### config.mk
export PLATFORM = asap7
export DESIGN_NAME = stopwatch_bcd_ctrl
export DESIGN_NICKNAME = d
export VERILOG_FILES = /design/src/rtl/stopwatch_pkg.sv /design/src/rtl/seg7_decoder.sv /design/src/rtl/stopwatch_bcd_ctrl.sv
export SDC_FILE = /design/constraint.sdc
export NUM_CORES = 1
export LEC_CHECK = 0
export ABC_AREA = 1
export ABC_CLOCK_PERIOD_IN_PS = 1345
export BUFFER_PORTS_ARGS = -buffer_cell BUFx4_ASAP7_75t_R
export CAP_MARGIN = 20
export CORE_UTILIZATION = 51
export CORNER = WC
export DETAILED_ROUTE_END_ITERATION = 16
export PLACE_DENSITY = 0.74
export RECOVER_POWER = 25
export SYNTH_ARGS = -nofsm -noshare
export SYNTH_HDL_FRONTEND = slang
export SYNTH_HIERARCHICAL = 1
export SYNTH_MINIMUM_KEEP_SIZE = 0
export SYNTH_SLANG_ARGS = --single-unit
### constraint.sdc
# times in ps, capacitances in fF
create_clock -name clk -period 1345 [get_ports clk]
set_clock_uncertainty 15 [all_clocks]
set_input_delay 134.5 -clock clk [delete_from_list [all_inputs] [get_ports clk]]
set_output_delay 134.5 -clock clk [all_outputs]
set_load 1 [all_outputs]
### src/rtl/stopwatch_pkg.sv
// Shared types and constants for the MM:SS stopwatch.
//  - sw_state_e : controller state, encoded IDLE=0, RUN=1, PAUSE=2, DONE=3
//  - bcd_t      : one BCD digit
//  - mmss_t     : four-digit count {min_tens, min_units, sec_tens, sec_units}
//  - SEG_BLANK  : active-low pattern with every segment off
package stopwatch_pkg;

  typedef enum logic [1:0] {
    StIdle  = 2'd0,
    StRun   = 2'd1,
    StPause = 2'd2,
    StDone  = 2'd3
  } sw_state_e;

  typedef logic [3:0] bcd_t;

  typedef struct packed {
    bcd_t min_t;
    bcd_t min_u;
    bcd_t sec_t;
    bcd_t sec_u;
  } mmss_t;

  localparam logic [6:0] SEG_BLANK = 7'h7F;

  function automatic bcd_t bcd_clamp(bcd_t d, bcd_t lim);
    return (d > lim) ? lim : d;
  endfunction

endpackage

### src/rtl/seg7_decoder.sv
// BCD digit to active-low 7-segment decoder. Non-BCD codes blank the digit.
// Ports:
//  i_bcd   in  4  BCD digit
//  o_seg_n out 7  active-low segments, bit order {g,f,e,d,c,b,a}
module seg7_decoder
  import stopwatch_pkg::*;
(
  input  bcd_t       i_bcd,
  output logic [6:0] o_seg_n
);

  always_comb begin
    o_seg_n = SEG_BLANK;
    case (i_bcd)
      4'd0: o_seg_n = 7'h40;
      4'd1: o_seg_n = 7'h79;
      4'd2: o_seg_n = 7'h24;
      4'd3: o_seg_n = 7'h30;
      4'd4: o_seg_n = 7'h19;
      4'd5: o_seg_n = 7'h12;
      4'd6: o_seg_n = 7'h02;
      4'd7: o_seg_n = 7'h78;
      4'd8: o_seg_n = 7'h00;
      4'd9: o_seg_n = 7'h10;
      default: o_seg_n = SEG_BLANK;
    endcase
  end

endmodule

### src/rtl/stopwatch_bcd_ctrl.sv
// MM:SS BCD stopwatch / countdown timer with start/stop and clear buttons.
// Counting is driven by a clock-enable tick from an internal prescaler; no derived clocks.
// Optional feature macro: STOPWATCH_LAP_HOLD_EN (lap button freezes the display).
// Ports:
//  clk, rst                 clock, synchronous active-high reset
//  btn_start_stop           rising edge starts / pauses / resumes
//  btn_clear                rising edge returns to IDLE and reloads the count
//  btn_lap                  rising edge toggles display hold (macro builds only)
//  dir_down                 count direction, latched on clear
//  preset_min/sec_bcd       countdown start value, clamped on load
//  digit_bcd                displayed value {min_tens,min_units,sec_tens,sec_units}
//  seg1..seg4               active-low segments, seg1 = sec units .. seg4 = min tens
//  state                    IDLE=0, RUN=1, PAUSE=2, DONE=3
//  led                      toggles on each tick in RUN
//  done_pulse, wrap_pulse   one-cycle event flags
//  lap_active               display hold in effect
module stopwatch_bcd_ctrl
  import stopwatch_pkg::*;
#(
  parameter int unsigned CLK_HZ  = 50_000_000,
  parameter int unsigned TICK_HZ = 1,
  parameter int unsigned MAX_MIN = 59
) (
  input  logic        clk,
  input  logic        rst,
  input  logic        btn_start_stop,
  input  logic        btn_clear,
  input  logic        btn_lap,
  input  logic        dir_down,
  input  logic [7:0]  preset_min_bcd,
  input  logic [7:0]  preset_sec_bcd,
  output logic [15:0] digit_bcd,
  output logic [6:0]  seg1,
  output logic [6:0]  seg2,
  output logic [6:0]  seg3,
  output logic [6:0]  seg4,
  output logic [1:0]  state,
  output logic        led,
  output logic        done_pulse,
  output logic        wrap_pulse,
  output logic        lap_active
);

  localparam int unsigned TickDiv = CLK_HZ / TICK_HZ;
  localparam int unsigned PresW   = $clog2(TickDiv);
  localparam logic [PresW-1:0] PresMax = PresW'(TickDiv - 1);
  localparam bcd_t MaxMinT = bcd_t'(MAX_MIN / 10);
  localparam bcd_t MaxMinU = bcd_t'(MAX_MIN % 10);

  sw_state_e        r_state;
  logic [PresW-1:0] r_presc;
  mmss_t            r_cnt;
  logic             r_dir;
  logic             r_led;
  logic             r_done;
  logic             r_wrap;
  logic             r_start_q;
  logic             r_clear_q;

  logic  w_start;
  logic  w_clear;
  logic  w_tick;
  logic  w_go_done;
  logic  w_up_wrap;
  mmss_t w_up;
  mmss_t w_dn;
  mmss_t w_preset;
  mmss_t w_disp;
  logic [6:0] w_preset_min;

  assign w_start = btn_start_stop & ~r_start_q;
  assign w_clear = btn_clear & ~r_clear_q;
  assign w_tick  = (r_state == StRun) && (r_presc == PresMax);

  // Countdown completion, either by a tick reaching zero or by starting at zero.
  assign w_go_done = ~w_clear & r_dir &
                     (((r_state == StIdle) & w_start & (r_cnt == '0)) |
                      ((r_state == StRun) & ~w_start & w_tick & (w_dn == '0)));

  // Up step with BCD carry; wraps to 00:00 after MAX_MIN:59.
  always_comb begin
    w_up      = r_cnt;
    w_up_wrap = 1'b0;
    if (r_cnt.min_t == MaxMinT && r_cnt.min_u == MaxMinU &&
        r_cnt.sec_t == 4'd5 && r_cnt.sec_u == 4'd9) begin
      w_up      = '0;
      w_up_wrap = 1'b1;
    end else if (r_cnt.sec_u != 4'd9) begin
      w_up.sec_u = r_cnt.sec_u + 4'd1;
    end else begin
      w_up.sec_u = 4'd0;
      if (r_cnt.sec_t != 4'd5) begin
        w_up.sec_t = r_cnt.sec_t + 4'd1;
      end else begin
        w_up.sec_t = 4'd0;
        if (r_cnt.min_u != 4'd9) begin
          w_up.min_u = r_cnt.min_u + 4'd1;
        end else begin
          w_up.min_u = 4'd0;
          w_up.min_t = r_cnt.min_t + 4'd1;
        end
      end
    end
  end

  // Down step with BCD borrow. 00:00 never steps in RUN (DONE is entered first),
  // but underflow wraps to MAX_MIN:59 to keep the value legal.
  always_comb begin
    w_dn = r_cnt;
    if (r_cnt.sec_u != 4'd0) begin
      w_dn.sec_u = r_cnt.sec_u - 4'd1;
    end else begin
      w_dn.sec_u = 4'd9;
      if (r_cnt.sec_t != 4'd0) begin
        w_dn.sec_t = r_cnt.sec_t - 4'd1;
      end else begin
        w_dn.sec_t = 4'd5;
        if (r_cnt.min_u != 4'd0) begin
          w_dn.min_u = r_cnt.min_u - 4'd1;
        end else if (r_cnt.min_t != 4'd0) begin
          w_dn.min_u = 4'd9;
          w_dn.min_t = r_cnt.min_t - 4'd1;
        end else begin
          w_dn.min_t = MaxMinT;
          w_dn.min_u = MaxMinU;
        end
      end
    end
  end

  // Preset clamp: digits first, then the minute value against MAX_MIN.
  always_comb begin
    w_preset.min_t = bcd_clamp(preset_min_bcd[7:4], 4'd9);
    w_preset.min_u = bcd_clamp(preset_min_bcd[3:0], 4'd9);
    w_preset.sec_t = bcd_clamp(preset_sec_bcd[7:4], 4'd5);
    w_preset.sec_u = bcd_clamp(preset_sec_bcd[3:0], 4'd9);
    w_preset_min   = 7'(w_preset.min_t) * 7'd10 + 7'(w_preset.min_u);
    if (w_preset_min > 7'(MAX_MIN)) begin
      w_preset.min_t = MaxMinT;
      w_preset.min_u = MaxMinU;
    end
  end

  // Controller: priority clear > start_stop > tick.
  always_ff @(posedge clk) begin
    if (rst) begin
      r_state   <= StIdle;
      r_presc   <= '0;
      r_cnt     <= '0;
      r_dir     <= 1'b0;
      r_led     <= 1'b0;
      r_done    <= 1'b0;
      r_wrap    <= 1'b0;
      r_start_q <= 1'b1;
      r_clear_q <= 1'b1;
    end else begin
      r_start_q <= btn_start_stop;
      r_clear_q <= btn_clear;
      r_done    <= w_go_done;
      r_wrap    <= 1'b0;
      if (w_clear) begin
        r_state <= StIdle;
        r_presc <= '0;
        r_led   <= 1'b0;
        r_dir   <= dir_down;
        r_cnt   <= dir_down ? w_preset : '0;
      end else begin
        unique case (r_state)
          StIdle: begin
            if (w_start) begin
              r_state <= w_go_done ? StDone : StRun;
              r_presc <= '0;
            end
          end
          StRun: begin
            if (w_start) begin
              r_state <= StPause;
            end else begin
              r_presc <= w_tick ? '0 : r_presc + PresW'(1);
              if (w_tick) begin
                r_led <= ~r_led;
                if (r_dir) begin
                  r_cnt <= w_dn;
                  if (w_go_done) r_state <= StDone;
                end else begin
                  r_cnt  <= w_up;
                  r_wrap <= w_up_wrap;
                end
              end
            end
          end
          StPause: begin
            if (w_start) r_state <= StRun;
          end
          StDone: begin
          end
        endcase
      end
    end
  end

`ifdef STOPWATCH_LAP_HOLD_EN
  logic  r_lap_q;
  logic  r_lap_act;
  mmss_t r_hold;
  logic  w_lap;

  assign w_lap = btn_lap & ~r_lap_q;

  // Hold captures the live count on the setting edge; counting is unaffected.
  always_ff @(posedge clk) begin
    if (rst) begin
      r_lap_q   <= 1'b1;
      r_lap_act <= 1'b0;
      r_hold    <= '0;
    end else begin
      r_lap_q <= btn_lap;
      if (w_clear || w_go_done) begin
        r_lap_act <= 1'b0;
      end else if (w_lap && (r_state == StRun || r_state == StPause)) begin
        r_lap_act <= ~r_lap_act;
        if (!r_lap_act) r_hold <= r_cnt;
      end
    end
  end

  assign w_disp     = r_lap_act ? r_hold : r_cnt;
  assign lap_active = r_lap_act;
`else
  logic w_unused_lap;
  assign w_unused_lap = btn_lap;
  assign w_disp       = r_cnt;
  assign lap_active   = 1'b0;
`endif

  assign digit_bcd  = w_disp;
  assign state      = r_state;
  assign led        = r_led;
  assign done_pulse = r_done;
  assign wrap_pulse = r_wrap;

  seg7_decoder u_seg1 (.i_bcd(w_disp.sec_u), .o_seg_n(seg1));
  seg7_decoder u_seg2 (.i_bcd(w_disp.sec_t), .o_seg_n(seg2));
  seg7_decoder u_seg3 (.i_bcd(w_disp.min_u), .o_seg_n(seg3));
  seg7_decoder u_seg4 (.i_bcd(w_disp.min_t), .o_seg_n(seg4));

endmodule

# Word level (Yosys, flattened, before mapping)
# Memories as Yosys holds them, arrays and structs flattened. A register that Yosys moved wholly into a read port is not among the register bits.
# Cells that the tools add are included.
[word_totals] input_bits=22 mem_bits_rw=0 n_memories=4 latch_bits=0 elab_cells=139 regBits=50 rom_bits=448
[classes] div_mod_pow=0 reduce_logical=24 bitwise_logic=17 shift=0 n_addsub=10 n_lt_le_gt_ge=5 n_mul=1 mux=46 n_eq_ne=20
[mem_list] name="(name not given)" words=16 width=7 rd=1 rd_ports_with_merged_regs=1 write_ports=0 line_no="seg7_decoder.sv:14" rtl="case (i_bcd)"
[mem_list] name="(name not given)" words=16 width=7 rd=1 rd_ports_with_merged_regs=1 write_ports=0 line_no="seg7_decoder.sv:14"
[mem_list] name="(name not given)" words=16 width=7 rd=1 rd_ports_with_merged_regs=1 write_ports=0 line_no="seg7_decoder.sv:14"
[mem_list] name="(name not given)" words=16 width=7 rd=1 rd_ports_with_merged_regs=1 write_ports=0 line_no="seg7_decoder.sv:14"
[op_table] op="16-bit two-way mux" count=7
[op_table] op="4-bit two-way mux" count=20
[op_table] op="26-bit two-way mux" count=3
[op_table] op="26-bit case mux with 2 select lines" count=1
[op_table] op="16-bit zero test" count=2
[op_table] op="8-bit two-way mux" count=4
[op_table] op="26-bit by 1-bit adder with 26-bit output (second input constant)" count=1
[op_table] op="26-bit equality test (second input constant)" count=1
[op_table] op="12-bit two-way mux" count=2
[op_table] op="4-bit inequality test (second input constant)" count=5
[op_table] op="4-bit by 1-bit adder with 4-bit output (second input constant)" count=4
[op_table] op="4-bit nonzero test" count=4
[op_table] op="4-bit by 1-bit subtractor with 4-bit output (second input constant)" count=4
[op_table] op="2-bit two-way mux" count=7
[op_table] op="4-bit > comparator (second input constant)" count=3
[op_table] op="6-bit AND reduction" count=2
[op_table] op="1-bit AND" count=9
[op_table] op="3-bit inequality test (second input constant)" count=3
[op_table] op="3-bit AND reduction" count=3
[op_table] op="4-bit by 3-bit equality test with 1-bit output (second input constant)" count=2
[op_table] op="4-bit equality test (second input constant)" count=2
[op_table] op="7-bit by 4-bit adder with 7-bit output" count=1
[op_table] op="7-bit by 6-bit > comparator with 1-bit output (second input constant)" count=1
[op_table] op="1-bit NOT" count=7
[op_table] op="other kinds (18)" count=25

# Longest topological paths before layout
# Gate-level depths: netlist of the first run.
[depth] depth_word=14 mapped_depth=13 ltp_nobuf=13

# Cells and area by module
# Netlist of the first run, hierarchy kept.
[by_module_without_submodules] mod="stopwatch_bcd_ctrl" area_per_inst_um2=53.538 instances=1 cells_per_inst=472
[by_module_without_submodules] mod="seg7_decoder (u_seg1 ...)" area_per_inst_um2=2.552 instances=2 cells_per_inst=26
[by_module_without_submodules] mod="seg7_decoder (u_seg3)" area_per_inst_um2=2.858 instances=1 cells_per_inst=25
[by_module_without_submodules] mod="seg7_decoder (u_seg2)" area_per_inst_um2=2.216 instances=1 cells_per_inst=24

# Worst setup path after synthesis of the first run
# OpenSTA, ideal clock, no wires.
[synth_path] path_kind="input port to flip-flop" startpoint="input btn_start_stop" endpoint="register r_presc[11]" setup_ps=27.6 path_slack_ps=851.8 t_required_ps=1302.4 path_buffers=2 path_stages=9 arrival_ps=450.7 path_cell_list="AND2x4 -> INVx1 -> OA21x2 -> OA21x2 -> INVx1 -> BUFx2 -> AO32x1 -> OA211x2 -> BUFx2"
[synth_between] elab_chain_len=3
[synth_rtl] item="start, declared" line_no="stopwatch_bcd_ctrl.sv:26" rtl="input logic btn_start_stop,"
[synth_rtl] item="1-bit AND *" line_no="stopwatch_bcd_ctrl.sv:71" rtl="assign w_start = btn_start_stop & ~r_start_q;"
[synth_rtl] item="2-bit inequality test (no line)"
[synth_rtl] item="3-bit AND reduction (no line) *"
[synth_rtl] item="end signal, assigned" line_no="stopwatch_bcd_ctrl.sv:179" rtl="r_presc <= w_tick ? '0 : r_presc + PresW'(1);"
[synth_rtl] item="end, declared" line_no="stopwatch_bcd_ctrl.sv:51" rtl="logic [PresW-1:0] r_presc;"
# Every way passes the cells marked *; elsewhere a longest branch is shown, timed or not.
# A chain may end at the register's enable or synchronous reset.

==> impl_metrics.ini, run 1 <==
[clock_tree]
cts_setup_buffers = 0
cts_buffers = 5
path_clk_slew_ps = 46
ctsResizeCount = 0
clock_sinks = 50
cts_tree = done
h-tree-depth = 2
clockRootBuffer = BUFx4
clockBufferDepth = 2
postCtsHoldBufs = 0
clk_latency_ps = 88

[cells_and_area]
multi_input_area_sq_um = 41.5
largest_register_ffs = 26
layout_common_cells = 77 x INVx1, 73 x BUFx4, 62 x NAND2x1, 56 x NOR2x1, 50 x DFFHQNx1
top_register = r_presc
seqCellArea_sq_um = 14.6
fin_area_sq_um = 71.0
fillers = 724
antenna_cells = 0
utilization_pct = 57.6
area_delta_synth_final_pct = 11.4
drive_gt1_share_pct = 31.5
final_common_cell = INVx1
fin_nets = 643

[floorplanning]
die_x_um = 13.2
die-area_sq_um = 174
dieHeight_um = 13.2
fp.coreArea_sq_um = 123
ios = 72
rows = 41
start_util_pct = 51.7

[yosys]
ys_seq_area_share_pct = 22.9
synth_largest_area_cell = DFFHQNx1
netlist_top_cells_area = DFFHQNx1 23%, NAND2x1 8.5%, NOR2x1 7.0%
synth-seq-cells = 50
synth_cells = 573
syn_area_sq_um = 63.7
yosys_most_used_dff = DFFHQNx1
ys_async_sr_fraction_pct = 0
yosysWarnings = 36
synth_top_cell_area_share_pct = 22.9
yosysUniqueCellTypes = 39
synth_nets = 595
syn_avg_cell_area_sq_um = 0.111

[timing]
drv_slew = 0
rsz0062_at_grt = false
tightest_slew_ps = 183
final.setup.tns_ps = 0
setup_viol = 0
max_freq_mhz = 1640
post-route-period-util_pct = 45.3
finalCriticalPeriod_ps = 609
hold_viol = 0
slew_headroom_pct = 42.9

[placed_design]
gp_congestion = 0.522
numPortBuffers = 69
dp.final_hpwl_um = 990
post_dp_cell_area_sq_um = 70.7

[global_routing]
grt_pass1_vias = 4707
overflow = 0
grt_usage_pct = 8.71
grt_max_degree = 17
grt_first_pass_wirelength_um = 2060

[job]
drv_cap = 0

[worst_setup_path]
cp-end-kind = output port
worstPathRequired_ps = 1196
slowest_stage = DFFHQNx1
crit_fanout = 9
crit_buf_inv = 4
crit_chain = INVx1 -> INVx3 -> NAND2x1 -> OAI21x1 -> INVx2 -> NAND2x1 -> BUFx4
cpPeakStageDelay_ps = 109
cp_top_family = buffers and inverters
cp.arrival_ps = 459
setup.worst_path.start_class = flip-flop
path_class = reg2out
crit_top_cell = NAND2x1

[detailed_routing]
drt-total-wl_um = 1240
drt_iter0_markers = 75
first_pass_iters = 4
vias_per_cell = 6.85
wire_per_inst_um = 1.76
drcViolationCount = 0
ant_nets = 0
vias = 4824

[pwr]
irDropWorstVdd_uv = 637
p_int_w = 0.0000510
switching_share_pct = 30.3
cellLeakagePower_nw = 1020
powerDensity_nw_per_um2 = 1050
pwr-share-seq_pct = 47.8
p_clk_share_pct = 26.0
p_sw_w = 0.0000226
p_comb_share_pct = 26.2

[run_status]
status = complete, no violations

[hold_path]
hold_class = in2reg
routing by layer:
layer / global-route usage (%) / routed length [um] / vias up
M4: 2.12 / 80 / 52
M7: 0 / 0 / -
M2: 18.3 / 466 / 2599
M5: 2.55 / 48 / 0
M3: 19.2 / 643 / 214
M6: 0 / 0 / 0
M1: - / - / 1959
per-stage QoR:
| step | instances | total power (W) | hold WS, ps | setup slack, ps |
|---|---|---|---|---|
| CTS | 704 | 0.0000751 | 65.6 | 734 |
| floorplan | 573 | 0.0000521 | 68.2 | 852 |
| detailed placement | 696 | 0.0000569 | 74.0 | 678 |
| finish | 704 | 0.0000747 | 72.0 | 736 |
| global placement | 696 | 0.0000568 | 73.6 | 688 |
| global route | 704 | 0.0000768 | 70.2 | 713 |
worst reg2reg max path, stage by stage (launching register included):
cell      delay [ps]
DFFHQNx1         102
NOR2x1            52
NAND3x2           42
NOR2x1            40
NAND3x2           41
NOR2x1            42
NOR2x1            61
NOR2x1            67
INVx3             34
NOR2x1            30
AO21x1            43
AOI21x1           19
Yosys cell counts (3+ instances only):
cell type,number
NAND3x2,3
INVx1,73
INVx3,4
NAND3x1,10
BUFx6f,3
NAND2x2,8
AO22x1,3
BUFx2,21
NAND2x1,62
AND3x1,31
AO221x1,5
OR2x2,6
AO21x1,42
AO32x1,5
NOR2x2,12
AOI22x1,3
AND2x4,3
OA211x2,14
XOR2x2,13
OAI21x1,25
BUFx3,3
OR4x1,3
INVx2,17
NOR3x1,3
OR3x1,24
DFFHQNx1,50
NOR2x1,51
AOI21x1,16
OA21x2,26
AND2x2,17
AND4x1,7
final cells by class:
cell class | instances | share of cell area, %
timing repair buffer | 69 | 9.88
inverter | 96 | 6.47
tap | 82 | 3.37
clock buffer | 6 | 0.883
multi-input combinational | 398 | 58.5
sequential | 50 | 20.5
clock inverter | 2 | 0.288
tie | 1 | 0.0616
kinds of logic after synthesis:
group | count (synthesis) | synth area share (%)
XOR/XNOR | 16 | 4.05
buffers and inverters | 124 | 11.2
other | 1 | 0.0686
AO/OA/AOI/OAI | 141 | 23.9
flip-flops | 50 | 22.9
AND/OR/NAND/NOR | 241 | 37.9
path summary, 6_finish.rpt:
check / endpoint / slack [ps] / cells past startpoint / startpoint
worst max-delay path: seg4[3] / 736 / 7 / digit_bcd[14]$_SDFFE_PP0P_
worst max register to register: digit_bcd[12]$_SDFFE_PP0P_ / 738 / 11 / r_presc[1]$_SDFFE_PP0P_
worst min-delay path: done_pulse$_SDFF_PP0_ / 72 / 2 / rst
worst min register to register: digit_bcd[15]$_SDFFE_PP0P_ / 74 / 1 / digit_bcd[15]$_SDFFE_PP0P_
power by group through the flow:
| stage | registers [W] | logic (W) | clock network, W |
|---|---|---|---|
| after floorplan | 0.0000371 | 0.0000150 | 0 |
| after global placement | 0.0000372 | 0.0000195 | 0 |
| after detailed placement | 0.0000373 | 0.0000197 | 0 |
| after CTS | 0.0000357 | 0.0000198 | 0.0000196 |
| after global routing | 0.0000357 | 0.0000205 | 0.0000206 |
| final | 0.0000357 | 0.0000196 | 0.0000194 |
Note: power is estimated with default switching activity, not from simulation.
==> run 2, diff against run 1 <==
--- a/config.mk
+++ b/config.mk
@@ -5,14 +5,14 @@
 export SDC_FILE = /design/constraint.sdc
 export NUM_CORES = 1
 export LEC_CHECK = 0
-export ABC_AREA = 1
-export ABC_CLOCK_PERIOD_IN_PS = 1345
+export ABC_AREA = 0
+export ABC_CLOCK_PERIOD_IN_PS = 540
 export BUFFER_PORTS_ARGS = -buffer_cell BUFx4_ASAP7_75t_R
 export CAP_MARGIN = 20
 export CORE_UTILIZATION = 51
 export CORNER = WC
 export DETAILED_ROUTE_END_ITERATION = 16
-export PLACE_DENSITY = 0.74
+export PLACE_DENSITY = 0.77
 export RECOVER_POWER = 25
 export SYNTH_ARGS = -nofsm -noshare
 export SYNTH_HDL_FRONTEND = slang
==> constraint.sdc (replaced) <==
# times in ps, capacitances in fF
create_clock -name clk -period 540 [get_ports clk]
set_clock_uncertainty 15 [all_clocks]
set_input_delay 54 -clock clk [delete_from_list [all_inputs] [get_ports clk]]
set_output_delay 54 -clock clk [all_outputs]
set_load 1 [all_outputs]
==> impl_metrics.ini, run 2 <==
[clock_tree]
clk_latency_ps = 86
path_clk_slew_ps = 45
h-tree-depth = 2
clock_sinks = 50
clockRootBuffer = BUFx4
clockBufferDepth = 2
cts_tree = done
cts_buffers = 5
cts_setup_buffers = 0

[worst_setup_path]
cpPeakStageDelay_ps = 116
crit_chain = INVx1 -> OR2x6 -> OAI22x1 -> AO21x2 -> BUFx4
worstPathRequired_ps = 471
slowest_stage = DFFHQNx1
path_class = reg2out
cp.arrival_ps = 454
crit_fanout = 11
setup.worst_path.start_class = flip-flop
cp-end-kind = output port

[detailed_routing]
vias = 5197
m3_length_um = 717
wl_m4_um = 111
first_pass_iters = 3
vias_per_cell = 7.53
wire_per_inst_um = 1.95
drt-total-wl_um = 1340
drcViolationCount = 0
drt_iter0_markers = 83
wl_m2_um = 482
ant_nets = 0

[floorplanning]
die-area_sq_um = 172
dieHeight_um = 13.1
rows = 40
ios = 72
start_util_pct = 52.8
die_x_um = 13.1
fp.coreArea_sq_um = 120

[cells_and_area]
antenna_cells = 0
drive_gt1_share_pct = 42.6
final_common_cell = BUFx4
fin_nets = 631
area_delta_synth_final_pct = 14.8
top_register = r_presc
utilization_pct = 60.6
fillers = 648
layout_common_cells = 73 x BUFx4, 50 x DFFHQNx1, 44 x INVx1, 44 x AO21x1, 38 x BUFx2
instances_no_fill = 690
largest_register_ffs = 26

[timing]
drv_slew = 0
hold_viol = 0
setup_viol = 0
finalCriticalPeriod_ps = 523
rsz0062_at_grt = false
post-route-period-util_pct = 96.8
whs_ps = 9.94
max_freq_mhz = 1910
final.setup.tns_ps = 0
tightest_slew_ps = 170
slew_headroom_pct = 46.8

[placed_design]
numPortBuffers = 69
place_inst = 679
dp.final_hpwl_um = 1030
gp_congestion = 0.529

[yosys]
yosysWarnings = 36
syn_avg_cell_area_sq_um = 0.116
ys_seq_area_share_pct = 23.1
netlist_top_cells_area = DFFHQNx1 23%, AO21x1 6.1%, OA21x2 4.8%
synth_cells = 545
yosysUniqueCellTypes = 46
synth_nets = 567
ys_async_sr_fraction_pct = 0
synth_top_cell_area_share_pct = 23.1
synth-seq-cells = 50
synthTopCellsByCount = 50 x DFFHQNx1, 50 x INVx1, 44 x AO21x1
synth_largest_area_cell = DFFHQNx1
yosys_most_used_dff = DFFHQNx1
syn_area_sq_um = 63.1

[hold_path]
hold_class = in2reg

[global_routing]
overflow = 0
grt_first_pass_wirelength_um = 2180
grt_max_degree = 17
grt_pass1_vias = 4710
grt_usage_pct = 9.16

[pwr]
p_total_w = 0.000193
cellLeakagePower_nw = 1160
powerDensity_nw_per_um2 = 2660
irDropWorstVdd_uv = 2070

[job]
drv_cap = 0

[run_status]
status = complete, no violations
[run 2: cell count changes after synthesis, moves of 9 or more]
cell / delta
OR2x2: +12
OAI21x1: -11
INVx2: -16
OR4x1: +9
AND4x1: +11
INVx1: -23
NOR2x1: -23
BUFx2: +18
NOR2x2: -12
XNOR2x2: +11
NAND2x1: -35
NAND3x1: -9
[run 2: final timing paths]
| kind | slack (ps) | endpoint | start | depth (start not counted) |
|---|---|---|---|---|
| worst max register to register | 25 | r_presc[17]$_SDFFE_PP0P_ | r_presc[3]$_SDFFE_PP0P_ | 6 |
| worst min register to register | 91 | r_presc[13]$_SDFFE_PP0P_ | r_presc[13]$_SDFFE_PP0P_ | 2 |
| worst min-delay path | 10 | digit_bcd[11]$_SDFFE_PP0P_ | rst | 3 |
| worst max-delay path | 17 | seg1[6] | digit_bcd[2]$_SDFFE_PP0P_ | 5 |
[run 2: cells by family (layout without fill, tap and decap cells)]
logic type             after synthesis  in the layout  synth area share, %
flip-flops                          50             50                 23.1
buffers and inverters              103            168                 10.5
XOR/XNOR                            24             24                 6.12
AO/OA/AOI/OAI                      164            164                 29.2
other                                1              1               0.0693
AND/OR/NAND/NOR                    203            203                 31.0
[run 2: report_power, final]
group | internal (W) | switching [W] | leakage (nW) | total (W)
logic | 0.0000199 | 0.0000195 | 1010 | 0.0000404
registers | 0.0000867 | 0.00000129 | 128 | 0.0000881
clock network | 0.0000347 | 0.0000296 | 24.2 | 0.0000644
total | 0.000141 | 0.0000504 | 1160 | 0.000193
[run 2: what timing repair did]
action | CTS | global route
pin swaps | 0 | 0
resized for setup | 6 | 1
endpoints found under the hold margin | 2 | 2
setup endpoints to repair | 6 | 2
hold buffers | 1 | 2
[run 2: per-layer routing]
layer,GRT usage (%),share of wire [%]
M7,0,0
M6,0,0
M5,2.00,2.4
M4,2.19,8.3
M3,20.1,53
M2,19.7,36
[run 2: worst max-delay path, delay by kind of cell (launching register included)]
kind	cells	cell delay (ps)
simple gates	1	64
flops	1	116
buf+inv	2	123
compound gates	2	64
[run 2: layout make-up]
cell class / instances / area [sq um] / area share [%]
tie cells: 1 / 0.0437 / 0.0604
multi-input cells: 391 / 41.9 / 57.8
flip-flops and latches: 50 / 14.6 / 20.1
clock buffers: 7 / 1.15 / 1.59
well taps: 80 / 2.33 / 3.22
clock inverters: 1 / 0.102 / 0.141
repair buffers: 106 / 9.71 / 13.4
inverters: 54 / 2.68 / 3.70
[run 2: metrics by stage]
stage	setup slack, ps	cell area [sq um]
final	17.1	72.5
after global routing	3.83	72.5
after CTS	6.05	72.4
after detailed placement	31.4	70.9
after global placement	36.6	70.9
after floorplan	10.6	63.1
